`src/rtl/stopwatch_ctrl.sv`:
```
// Mode controller for the stopwatch: sequences run/pause/clear/adjust and
// drives count enables, direction, counter reset and blink blanking.
module stopwatch_ctrl #(
   parameter int ADJ_DIV   = 2,
   parameter int BLINK_DIV = 4,
   parameter int DIV_W     = 4
) (
   input  logic clk,
   input  logic rst,
   input  logic tick_1hz,
   input  logic tick_fast,
   input  logic pause_p,
   input  logic clear_p,
   input  logic adj,
   input  logic sel,
   input  logic back,
   input  logic sec_ovf,
   input  logic min_ovf,
   output logic sec_en,
   output logic min_en,
   output logic dir,
   output logic cnt_rst,
   output logic blank_sec,
   output logic blank_min,
   output logic wrap,
   output logic running
);

   typedef enum logic [1:0] {
      ST_PAUSED = 2'b00,
      ST_RUN    = 2'b01,
      ST_ADJUST = 2'b10
   } state_t;

   localparam logic [DIV_W-1:0] ADJ_LAST   = DIV_W'(ADJ_DIV - 1);
   localparam logic [DIV_W-1:0] BLINK_LAST = DIV_W'(BLINK_DIV - 1);
   localparam logic [DIV_W-1:0] DIV_ZERO   = DIV_W'(0);
   localparam logic [DIV_W-1:0] DIV_ONE    = DIV_W'(1);

   state_t           state_q, state_d;
   logic [DIV_W-1:0] adj_div_q, adj_div_d;
   logic [DIV_W-1:0] blink_div_q, blink_div_d;
   logic             blink_phase_q, blink_phase_d;
   logic             sec_en_q, sec_en_d;
   logic             min_en_q, min_en_d;
   logic             dir_q, dir_d;
   logic             cnt_rst_q, cnt_rst_d;
   logic             blank_sec_q, blank_sec_d;
   logic             blank_min_q, blank_min_d;
   logic             wrap_q, wrap_d;
   logic             running_q, running_d;

   // Next-state, divider and output computation; priority clear_p > adj > pause_p.
   always_comb begin
      state_d       = state_q;
      adj_div_d     = adj_div_q;
      blink_div_d   = blink_div_q;
      blink_phase_d = blink_phase_q;
      sec_en_d      = 1'b0;
      min_en_d      = 1'b0;
      wrap_d        = 1'b0;
      cnt_rst_d     = 1'b0;
      dir_d         = back;

      if (clear_p) begin
         cnt_rst_d     = 1'b1;
         state_d       = adj ? ST_ADJUST : ST_PAUSED;
         adj_div_d     = DIV_ZERO;
         blink_div_d   = DIV_ZERO;
         blink_phase_d = 1'b0;
      end else if (adj) begin
         if (state_q != ST_ADJUST) begin
            // Entering adjust restarts stepping and blinking from a clean phase.
            state_d       = ST_ADJUST;
            adj_div_d     = DIV_ZERO;
            blink_div_d   = DIV_ZERO;
            blink_phase_d = 1'b0;
         end else if (tick_fast) begin
            if (adj_div_q == ADJ_LAST) begin
               adj_div_d = DIV_ZERO;
               if (sel) begin
                  sec_en_d = 1'b1;
               end else begin
                  min_en_d = 1'b1;
               end
            end else begin
               adj_div_d = adj_div_q + DIV_ONE;
            end
            if (blink_div_q == BLINK_LAST) begin
               blink_div_d   = DIV_ZERO;
               blink_phase_d = ~blink_phase_q;
            end else begin
               blink_div_d = blink_div_q + DIV_ONE;
            end
         end else begin
            state_d = ST_ADJUST;
         end
      end else begin
         case (state_q)
            ST_RUN: begin
               // Enables follow the current state, so a tick alongside pause_p still counts.
               sec_en_d = tick_1hz;
               min_en_d = sec_ovf;
               wrap_d   = min_ovf;
               if (pause_p) begin
                  state_d = ST_PAUSED;
               end else begin
                  state_d = ST_RUN;
               end
            end
            ST_PAUSED: begin
               if (pause_p) begin
                  state_d = ST_RUN;
               end else begin
                  state_d = ST_PAUSED;
               end
            end
            ST_ADJUST: begin
               state_d = ST_PAUSED;
            end
            default: begin
               state_d = ST_PAUSED;
            end
         endcase
      end

      blank_sec_d = (state_d == ST_ADJUST) &  sel & blink_phase_d;
      blank_min_d = (state_d == ST_ADJUST) & ~sel & blink_phase_d;
      running_d   = (state_d == ST_RUN);
   end

   // State, divider and registered-output flops with synchronous reset.
   always_ff @(posedge clk) begin
      if (rst) begin
         state_q       <= ST_PAUSED;
         adj_div_q     <= DIV_ZERO;
         blink_div_q   <= DIV_ZERO;
         blink_phase_q <= 1'b0;
         sec_en_q      <= 1'b0;
         min_en_q      <= 1'b0;
         dir_q         <= 1'b0;
         cnt_rst_q     <= 1'b0;
         blank_sec_q   <= 1'b0;
         blank_min_q   <= 1'b0;
         wrap_q        <= 1'b0;
         running_q     <= 1'b0;
      end else begin
         state_q       <= state_d;
         adj_div_q     <= adj_div_d;
         blink_div_q   <= blink_div_d;
         blink_phase_q <= blink_phase_d;
         sec_en_q      <= sec_en_d;
         min_en_q      <= min_en_d;
         dir_q         <= dir_d;
         cnt_rst_q     <= cnt_rst_d;
         blank_sec_q   <= blank_sec_d;
         blank_min_q   <= blank_min_d;
         wrap_q        <= wrap_d;
         running_q     <= running_d;
      end
   end

   assign sec_en    = sec_en_q;
   assign min_en    = min_en_q;
   assign dir       = dir_q;
   assign cnt_rst   = cnt_rst_q;
   assign blank_sec = blank_sec_q;
   assign blank_min = blank_min_q;
   assign wrap      = wrap_q;
   assign running   = running_q;

endmodule

```
`config.mk`:
```
export PLATFORM = asap7
export DESIGN_NAME = stopwatch_ctrl
export DESIGN_NICKNAME = d
export VERILOG_FILES = /design/src/rtl/stopwatch_ctrl.sv
export SDC_FILE = /design/constraint.sdc
export NUM_CORES = 1
export LEC_CHECK = 0
export BUFFER_PORTS_ARGS = -buffer_cell BUFx2_ASAP7_75t_R
export CAP_MARGIN = 20
export CORE_UTILIZATION = 57
export CORNER = BC
export DETAILED_ROUTE_END_ITERATION = 6
export PLACE_DENSITY_LB_ADDON = 0.2
export SLEW_MARGIN = 10
export SYNTH_ARGS = -nofsm -noshare
export SYNTH_HDL_FRONTEND = slang
export SYNTH_SLANG_ARGS = --single-unit
```
`constraint.sdc`:
```
# times in ps, capacitances in fF
create_clock -name clk -period 264 [get_ports clk]
set_input_delay 26.4 -clock clk [delete_from_list [all_inputs] [get_ports clk]]
set_output_delay 26.4 -clock clk [all_outputs]
set_load 2 [all_outputs]
```
==> After elaboration in Yosys (flattened, before gate mapping) <==
Cells that the tools add are included.
{ "classes": {"eq_ne": 6, "bitwise_logic": 7, "mux": 32, "n_reduce_logical": 5, "addsub": 2} }
{ "op_table": {"columns": ["cell", "n"], "rows": [
  ["2-to-1 mux 4 bit", 6],
  ["2-to-1 mux 1 bit", 20],
  ["2-to-1 mux 2 bit", 5],
  ["adder 4 x 1 -> 4 bit (second input constant)", 2],
  ["AND 1 bit", 4],
  ["equality test 2 x 1 -> 1 bit (second input constant)", 2],
  ["equality test 4 x 1 -> 1 bit (second input constant)", 1],
  ["equality test 4 x 2 -> 1 bit (second input constant)", 1],
  ["case mux 2 bit (2 select lines)", 1],
  ["OR reduction 4 bit", 1],
  ["inverter 1 bit", 3],
  ["equality test 2 bit (second input constant)", 1],
  ["logical NOT 2 bit", 1],
  ["inequality test 2 bit (second input constant)", 1],
  ["AND reduction 2 bit", 1],
  ["nonzero test 2 bit", 1],
  ["OR reduction 2 bit", 1]
]} }
{ "totals": {"ff_bits": 19, "in_bits": 11, "out_inout_bits": 8} }

==> Depth between registers and ports, before layout <==
Gate-level depths: netlist of the first run.
{ "depth": {"depth_word": 7, "ltp_mapped": 5, "ltp_nobuf": 4} }

==> Least setup slack after synthesis of the first run <==
OpenSTA, ideal clock, no wires.
{ "synth_timing": {"path_type": "reg-to-reg", "startpoint": "register state_q[1]", "endpoint": "register min_en_q (netlist: min_en)", "path_slack_ps": 113.4, "stages_incl_launch_ff": 5, "arrival_ps": 135.4, "synth_period_minus_slack_ps": 150.6, "n_path_buf": 0, "cell_sequence": "DFFHQNx1 INVx1 AND4x2 AND5x1 AO32x2"} }
{ "synth_between": {"elab_chain_cells": 3, "elab_cells_between_ends": 5} }
{ "synth_lines": {"columns": ["item", "line", "rtl"], "rows": [
  ["start: declaration", "40", "state_t state_q, state_d;"],
  ["start signal: assignment", "148", "state_q <= state_d;"],
  ["equality test 2 x 1 -> 1 bit or inequality test 2 bit (tied branches)", "99, 72", null],
  ["2-to-1 mux 1 bit, on equally long branches", "99, 72", null],
  ["2-to-1 mux 1 bit *", "71", "end else if (adj) begin"],
  ["end signal: assignment", "153", "min_en_q <= min_en_d;"],
  ["end: declaration", "45", "logic min_en_q, min_en_d;"]
]} }
Mark *: on every way between the ends. The rest lies on a longest branch, timed or not.
A chain may end at the register's enable or synchronous reset.

==> Final worst setup path of the first run <==
Ends and elaborated chain as after synthesis.

==> metrics.txt, run 1 <==
grt M2 use=12.4%; Initial Util=between 50% and 60%; # fillers=95; GRT overflow=0; Max Transition Viols Final=0; pin count of the biggest net entering global routing=14; Synthesized Nets=98; # setup viols final=0; # Post-CTS Setup Buffers=0; most frequent cells in the layout=21 x BUFx2, 20 x INVx1, 18 x DFFHQNx1; clock buffer depth=2; hold wc startpoint=back; Antenna Cells=0; sequential-to-total area share from yosys stat=approximately 46%; CTS Hold Bufs=0; multi-input logic area=5.03 um^2; crit path kind=flop to flop; Tcrit/Tclk final=57.8%; fin crit period=152 ps; CP Data Arrival Time=181 ps; Worst-Margin Slew=~61 ps; cts repair resizes=0; status=complete, no violations; Clock Sinks=18; Area growth, synth to finish=20.8%; Slew headroom=81.1%; unrepaired setup endpoints after global routing=no; YS warnings=1; core area=19.1 um^2; placed wire-length estimate=152 um; CP startpoint kind=flop; CTS H-tree depth=1; TritonCTS Buffers=3; Final Core Density=between 70% and 80%; Final ANT Viol Nets=0; Most Crowded Layer GR=M2; CP Launch Point=state_q[1]; share of layout cells above drive strength 1=between 40% and 50%; GRT Resource Usage Total=6.15%; Yosys top cell by area=DFFHQNx1; cell row count=16; Gate Count Post-Synth=87; Synth top area share=46.2%; setup_tns=0 ps; Power per Cell Area=12800 nW/um^2; Max-cap violations=0; Leakage=8.12 nW; router iterations before antenna repair=2; commonest non-fill, non-tap cell in the layout=BUFx2; die outline area=41.8 um^2; xor and xnor area share after synthesis=2.82%; global-route track usage on M3=12.2%; post-synthesis compound-gate area fraction=between 10% and 20%; Worst Path Required=293 ps; Crit. End Element=flop; synthesized flop and latch total=18; M2 Routed Length=a little under 70 um; Setup Skew=roughly 2.2 ps; largest family of logic cells by synthesized area=simple AND/OR/NAND/NOR gates; Crit Path Max Fanout=5; M3 WL post-DR=89 um; Die Ht=6.47 um; worst-skew pair later-pin latency=33 ps; Worst VDD drop=~4.3 mV; Reg clk slew, reported paths=roughly 23 ps; port bufs=18; Vias=822; grt M4 use=2.20%; via/cell ratio=just under 6; FF-to-FF Start=state_q[1]; clock root cell=BUFx2; first-pass GRT wire length=330 um; DRC Markers=0; RePlAce Congestion=0.476; DIE WIDTH=about 6.5 um; library cells used by synthesis=21; f_max=6.56 GHz; post-synthesis simple-gate area fraction=between 30% and 40%; IO Pins=19; final hold vios=0; Hold Crit Class=input port to flop; Iteration-0 DRC Markers=17; nets=119; CTS tree=done; Syn Std Cell Area=11.4 um^2; total wire length=186 um; top post-synthesis cells by area=DFFHQNx1 46%, INVx1 7.7%, AND4x2 6.2%; Avg Cell Area, Syn=0.131 um^2; Reg area=~5.2 um^2; M4 WL=18 um; adder-cell share of the synthesized area=0%; number of global-route vias before repair=around 830; routed len/inst=1.34 um
registers in the layout, indices dropped and copies added (netlist names):
signal / count
wrap: 1
blank_min: 1
state_q: 2
cnt_rst: 1
blank_sec: 1
adj_div_q: 4
sec_en: 1
min_en: 1
blink_div_q: 4
blink_phase_q: 1
dir: 1
where the power goes:
part | total, mW | leakage [nW] | internal, mW | switching [mW]
clock network | 0.0572 | 0.217 | 0.0245 | 0.0327
logic | 0.0148 | 4.95 | 0.00669 | 0.00815
registers | 0.104 | 2.95 | 0.103 | 0.000908
total | 0.176 | 8.12 | 0.134 | 0.0417
stage by stage:
stage / power, mW / setup slack, ps / cells / hold WS (ps) / cell area [um^2]
5_1_grt: 0.180 / 108 / 139 / 0.180 / 13.7
4_1_cts: 0.176 / 112 / 139 / 2.04 / 13.7
2_1_floorplan: 0.118 / 113 / 87 / 27.2 / 11.4
3_3_place_gp: 0.123 / 111 / 135 / 40.2 / 13.4
3_5_place_dp: 0.123 / 108 / 135 / 40.5 / 13.4
6_report: 0.176 / 112 / 139 / 1.73 / 13.7
Yosys cell counts, drive strengths merged:
| cell type | number |
|---|---|
| INV | 20 |
| DFFHQN | 18 |
| AND4 | 10 |
| AND2 | 7 |
| AO32 | 4 |
| NAND2 | 4 |
| AND3 | 3 |
| AO21 | 3 |
| OA211 | 3 |
| AND5 | 2 |
| BUF | 2 |
| NAND3 | 2 |
| NOR2 | 2 |
| OR3 | 2 |
| XNOR2 | 2 |
| AOI211 | 1 |
| OR2 | 1 |
| OR4 | 1 |
worst max-delay path: stages, from the launching register on:
cell	delay (ps)
DFFHQNx1	46
INVx1	15
AND4x2	32
AND5x1	32
AO32x2	21
cell type report:
| type | instances | share of cell area, % |
|---|---|---|
| sequential | 18 | 38.2 |
| multi-input combinational | 47 | 36.6 |
| timing repair buffer | 18 | 9.55 |
| tap | 32 | 6.79 |
| inverter | 20 | 6.37 |
| clock buffer | 4 | 2.44 |
layer usage:
metal | share of wire [%] | vias up
M5 | 5.4 | 0
M4 | 9.7 | 16
M1 | - | 336
M3 | 48 | 61
M2 | 37 | 409
M6 | 0 | 0
M7 | 0 | -
worst paths after layout:
| path | slack (ps) | cells past startpoint | end |
|---|---|---|---|
| worst max-delay path | 112 | 4 | min_en |
| worst min-delay path | 2 | 2 | dir |
| worst max register to register | 112 | 4 | min_en |
| worst min register to register | 44 | 1 | state_q[0] |
kinds of logic (layout without fill, tap and decap cells):
kind of cell,Yosys count,after routing
AO/OA/AOI/OAI,11,11
XOR/XNOR,2,2
buffers and inverters,22,42
flip-flops,18,18
AND/OR/NAND/NOR,34,34
(Power assumes the default switching activity.)
==> inputs of run 2 (changes only) <==
CORE_ASPECT_RATIO = 0.7   (was not set)
CORE_UTILIZATION = 47   (was 57)
clock period = 140 ps   (was 264 ps; I/O delays follow)
==> run 2 against run 1 <==
Clock skew is 0.13 ps higher. Die area is 15% higher. The run now ends with setup timing unresolved. Cell count is 11% higher. Flip-flop and latch count stayed put. Core utilization is 2.2 points lower. Routed wire length is 15% higher. Highest routed layer unchanged.
==> metrics.txt, run 2 (same netlist as run 1, synthesis figures left out) <==
Reg clk slew, reported paths=22 ps (about the same); commonest non-fill, non-tap cell in the layout=BUFx2; crit-path cells=NOR2x1 -> AND5x1 -> XNOR2x2 -> AND4x2; Largest delay share family, worst path=simple AND/OR/NAND/NOR gates; Worst Path Required=166 ps (-126 ps); CP Data Arrival Time=167 ps (-14 ps); Iteration-0 DRC Markers=10 (-7); clock root cell=BUFx2; Max-cap violations=0 (unchanged); clock buffer depth=2 (unchanged); final hold vios=0 (unchanged); fin crit period=141 ps (-11.3 ps); placed wire-length estimate=168 um (+10%); Post-DP Area=14.3 um^2 (+7.0%); register-to-register setup slack=-1 ps (-113 ps); Post-Layout Inst Area=15.3 um^2 (+12%); most frequent cells in the layout=27 x BUFx2, 20 x INVx1, 18 x DFFHQNx1; Max Transition Viols Final=0 (unchanged); Slew headroom=89.2% (+8.1 points); Hold Crit Class=input port to flop; port bufs=18 (unchanged); via/cell ratio=6.06 (+2.4%); nets=139 (+17%); Slowest Stage Delay on Critical Path=42 ps (-4 ps); Crit Path Max Fanout=3 (-2); number of global-route vias before repair=886 (+6.6%); status=finished, violations left; Worst-Margin Slew=34.5 ps (-26.1 ps); CTS H-tree depth=1 (unchanged); Area growth, synth to finish=34.9%; Total Power=322 uW (+83%); cell row count=14 (-2); first-pass GRT wire length=352 um (+6.7%); CP startpoint kind=flop; DIE WIDTH=7.88 um (+22%); Reg area=5.25 um^2 (unchanged); multi-input logic area=5.21 um^2 (+3.5%); Worst VDD drop=12.1 mV (+180%); # setup viols final=1 (+1); pin count of the biggest net entering global routing=10 (-4); # fillers=103 (+8.4%); router iterations before antenna repair=2 (unchanged); core area=22.0 um^2 (+15%); unrepaired setup endpoints after global routing=yes; Initial Util=51.6% (-7.9 points); IO Pins=19 (unchanged); Largest regs=adj_div_q (4), blink_div_q (4), state_q (2); share of layout cells above drive strength 1=50.0% (+9.8 points); Clock Sinks=18 (unchanged); crit path buf inv count=0 (-1); DRC Markers=0 (unchanged); CTS tree=done; RePlAce Congestion=0.493 (+3.6%); Leakage=9.80 nW (+21%); Place WS=-6.43 ps (-115 ps); TritonCTS Buffers=3 (unchanged); die outline area=48.2 um^2 (+15%); routed len/inst=1.39 um (+3.8%); Crit. End Element=flop; failing checks=setup timing; Setup Skew=2.31 ps (+0.132 ps); GRT overflow=0 (unchanged); f_max=7.08 GHz (+8.0%); Vias=933 (+14%); setup ws final=-1.23 ps (-113 ps); Antenna Cells=0 (unchanged); CP max-delay cell=DFFHQNx1; Final ANT Viol Nets=0 (unchanged); Die Ht=6.12 um (-5.4%); worst-skew pair later-pin latency=33 ps (about the same); GRT Resource Usage Total=6.12% (-0.039 points); total wire length=214 um (+15%); Final Core Density=69.6% (-2.2 points); Power per Cell Area=21000 nW/um^2 (+64%); Tcrit/Tclk final=101% (+43 points); Layout Cells excl Fill=154 (+11%); crit path kind=flop to flop; DP Cell Count=143 (+5.9%)
## run 2: changes by cell type in the layout (fill, tap and decap cells not counted), sizes merged
cell / change
BUF: +19
## run 2: path summary, 6_finish.rpt
check,startpoint,end,cells past startpoint
worst max-delay path,blink_div_q[1],blank_sec,4
worst min-delay path,adj,blank_sec,2
worst max register to register,blink_div_q[1],blank_sec,4
worst min register to register,state_q[1],state_q[0],2
## run 2: layout make-up
| class | count | area share (%) |
|---|---|---|
| sequential | 18 | 34.2 |
| multi-input combinational | 47 | 33.9 |
| timing repair buffer | 38 | 19.4 |
| inverter | 20 | 5.70 |
| tap | 28 | 5.32 |
| clock buffer | 3 | 1.43 |
## run 2: power by group
group	total, mW	switching [mW]	internal (mW)
logic	0.0390	0.0185	0.0206
clock network	0.0878	0.0585	0.0294
registers	0.196	0.00124	0.194
## run 2: per-stage QoR
stage	hold WS (ps)	TNS [ps]
6_report	0.372	-1.23
5_1_grt	0.139	-8.56
4_1_cts	0.396	-2.28
3_5_place_dp	27.9	-22.5
3_3_place_gp	27.9	-20.0
2_1_floorplan	15.8	-44.2
## run 2: routing by layer
| layer | global-route usage [%] | wire length [um] | vias to the layer above |
|---|---|---|---|
| M1 | - | - | 375 |
| M2 | 12.3 | 86 | 481 |
| M3 | 11.8 | 96 | 63 |
| M4 | 3.56 | 20 | 14 |
| M5 | 2.49 | 10 | 0 |
| M6 | 0 | 0 | 0 |
| M7 | 0 | 0 | - |
## run 2: timing repair
| action | 4_1_cts | 5_1_grt |
|---|---|---|
| setup buffers | 0 | 1 |
| gates resized for setup | 1 | 1 |
| endpoints found under the hold margin | 8 | 0 |
| hold buffers | 7 | 0 |
| setup endpoints to repair | 5 | 8 |
| pin swaps | 5 | 3 |
==> inputs of run 3 (changes only) <==
BUFFER_PORTS_ARGS = not set   (was -buffer_cell BUFx2_ASAP7_75t_R)
CORE_ASPECT_RATIO = not set   (was 0.7)
CORE_UTILIZATION = 59   (was 47)
DONT_BUFFER_PORTS = 1   (was not set)
clock period = 160 ps   (was 140 ps; I/O delays follow)
==> run 3 against run 2 <==
The flow now finishes without violations. Maximum frequency is 5.0% lower. Combinational power is 30% lower. Clock-buffer cell count is 1 higher. Clock power is 8.2% higher. Critical endpoint unchanged. Largest cell class unchanged. Highest routed layer unchanged.
==> metrics.txt, run 3 (same netlist as run 1, synthesis figures left out) <==
status=complete, no violations; Initial Util=65.0% (+13 points); commonest non-fill, non-tap cell in the layout=INVx1; IO Pins=19 (unchanged); router iterations before antenna repair=2 (unchanged); port bufs=0 (-18); worst-skew pair later-pin latency=33 ps (about the same); via/cell ratio=6.01 (-0.73%); cell row count=15 (+1); FF-to-FF Start=blink_div_q[1]; r2r endpoint=blank_sec; fin crit period=149 ps (+7.49 ps); total wire length=199 um (-7.0%); placed wire-length estimate=143 um (-14%); DRC Markers=0 (unchanged); final hold vios=0 (unchanged); first-pass GRT wire length=355 um (+0.85%); Setup Skew=1.94 ps (-0.372 ps); TritonCTS Buffers=3 (unchanged); Hold Path Depth=3 (+1); Leakage=8.31 nW (-15%); Worst VDD drop=6.61 mV (-45%); Slew headroom=90.5% (+1.2 points); crit path kind=flop to flop; Place WS=9.74 ps (+16.2 ps); Crit Path Max Fanout=3 (unchanged); RePlAce Congestion=0.486 (-1.3%); Most Crowded Layer GR=M2; core area=17.5 um^2 (-21%); Iteration-0 DRC Markers=33 (+23); die outline area=40.8 um^2 (-15%); Tcrit/Tclk final=92.9% (-7.9 points); GRT Resource Usage Total=6.77% (+0.65 points); Die Ht=6.39 um (+4.5%); Clock Sinks=18 (unchanged); Worst Path Required=186 ps (+20 ps); Area growth, synth to finish=22.1%; Hold Crit Class=input port to flop; Largest regs=adj_div_q (4), blink_div_q (4), state_q (2); grt M4 use=2.24% (-1.3 points); DIE WIDTH=6.39 um (-19%); CP startpoint kind=flop; # setup viols final=0 (-1); hold wc startpoint=rst; GRT overflow=0 (unchanged); number of global-route vias before repair=855 (-3.5%); Crit. End Element=flop; # fillers=83 (-19%); setup_tns=0 ps (+1.23 ps); clock root cell=BUFx2; Worst-Margin Slew=30.5 ps (-3.95 ps); Reg clk slew, reported paths=23 ps (about the same); global-route track usage on M3=13.2% (+1.5 points); most frequent cells in the layout=20 x INVx1, 19 x BUFx2, 18 x DFFHQNx1; CTS tree=done; share of layout cells above drive strength 1=41.3% (-8.7 points); setup ws final=11.3 ps (+12.5 ps); r2r worst-path depth=4 (unchanged); clock buffer depth=2 (unchanged); Power per Cell Area=21100 nW/um^2 (+0.56%); Max Transition Viols Final=0 (unchanged); CTS H-tree depth=1 (unchanged); Antenna Cells=0 (unchanged); unrepaired setup endpoints after global routing=no; Vias=836 (-10%); Hold EP=state_q[1]; register-to-register setup slack=11 ps (+13 ps); f_max=6.72 GHz (-5.0%); grt M2 use=13.3% (+1.0 points); cts repair resizes=0 (-1); Max-cap violations=0 (unchanged); CP Data Arrival Time=175 ps (+8 ps); pin count of the biggest net entering global routing=11 (+1); nets=121 (-13%); routed len/inst=1.43 um (+3.0%); Final ANT Viol Nets=0 (unchanged)
[run 3: cell count changes in the layout (fill, tap and decap cells not counted), sizes merged]
cell / before / now
BUF: 41 / 24
[run 3: worst max path at each step]
stage	from	end	cells after the start
final	blink_div_q[1]	blank_sec	4
after global routing	blink_div_q[1]	blank_sec	4
after CTS	blink_div_q[1]	blank_min	4
after detailed placement	blink_div_q[1]	blank_sec	4
after global placement	blink_div_q[1]	blank_min	4
after floorplan	state_q[1]	min_en	4
[run 3: report_power, final]
group | total (mW) | leakage, nW | internal, mW | switching (mW)
combinational | 0.0274 | 5.14 | 0.0138 | 0.0136
clock | 0.0950 | 0.217 | 0.0405 | 0.0545
sequential | 0.171 | 2.95 | 0.170 | 0.00107
total | 0.293 | 8.31 | 0.224 | 0.0692
[run 3: repair_timing]
| item | CTS | global route |
|---|---|---|
| endpoints found under the setup margin | 0 | 0 |
| hold buffers | 15 | 1 |
| setup buffers | 0 | 0 |
| hold endpoints to repair | 11 | 1 |
[run 3: stage by stage]
step	std cells	hold slack (ps)	util, %	instance area [um^2]	total power, mW
2_1_floorplan	87	16.8	-	11.4	0.194
3_3_place_gp	119	17.1	70.8	12.4	0.195
3_5_place_dp	119	17.3	70.8	12.4	0.195
4_1_cts	138	0.235	78.9	13.8	0.292
5_1_grt	139	0.221	79.3	13.9	0.299
6_report	139	0.636	79.3	13.9	0.293
[run 3: layer usage]
metal,up-vias,routed length [um]
M1,340,-
M2,422,71
M3,60,92
M4,14,19
M5,0,16
M6,0,0
M7,-,0
[run 3: final cells by class]
class                   instances  area, um^2  area share (%)
flip-flops and latches         18        5.25            37.8
multi-input cells              47        5.03            36.2
repair buffers                 20        1.52            10.9
inverters                      20       0.875            6.30
well taps                      30       0.875            6.30
clock buffers                   4       0.335            2.42
[run 3: critical path: stages, from the launching register on]
cell and delay [ps]:
DFFHQNx1 46, NOR2x1 14, AND5x1 32, XNOR2x2 24, AND4x2 25
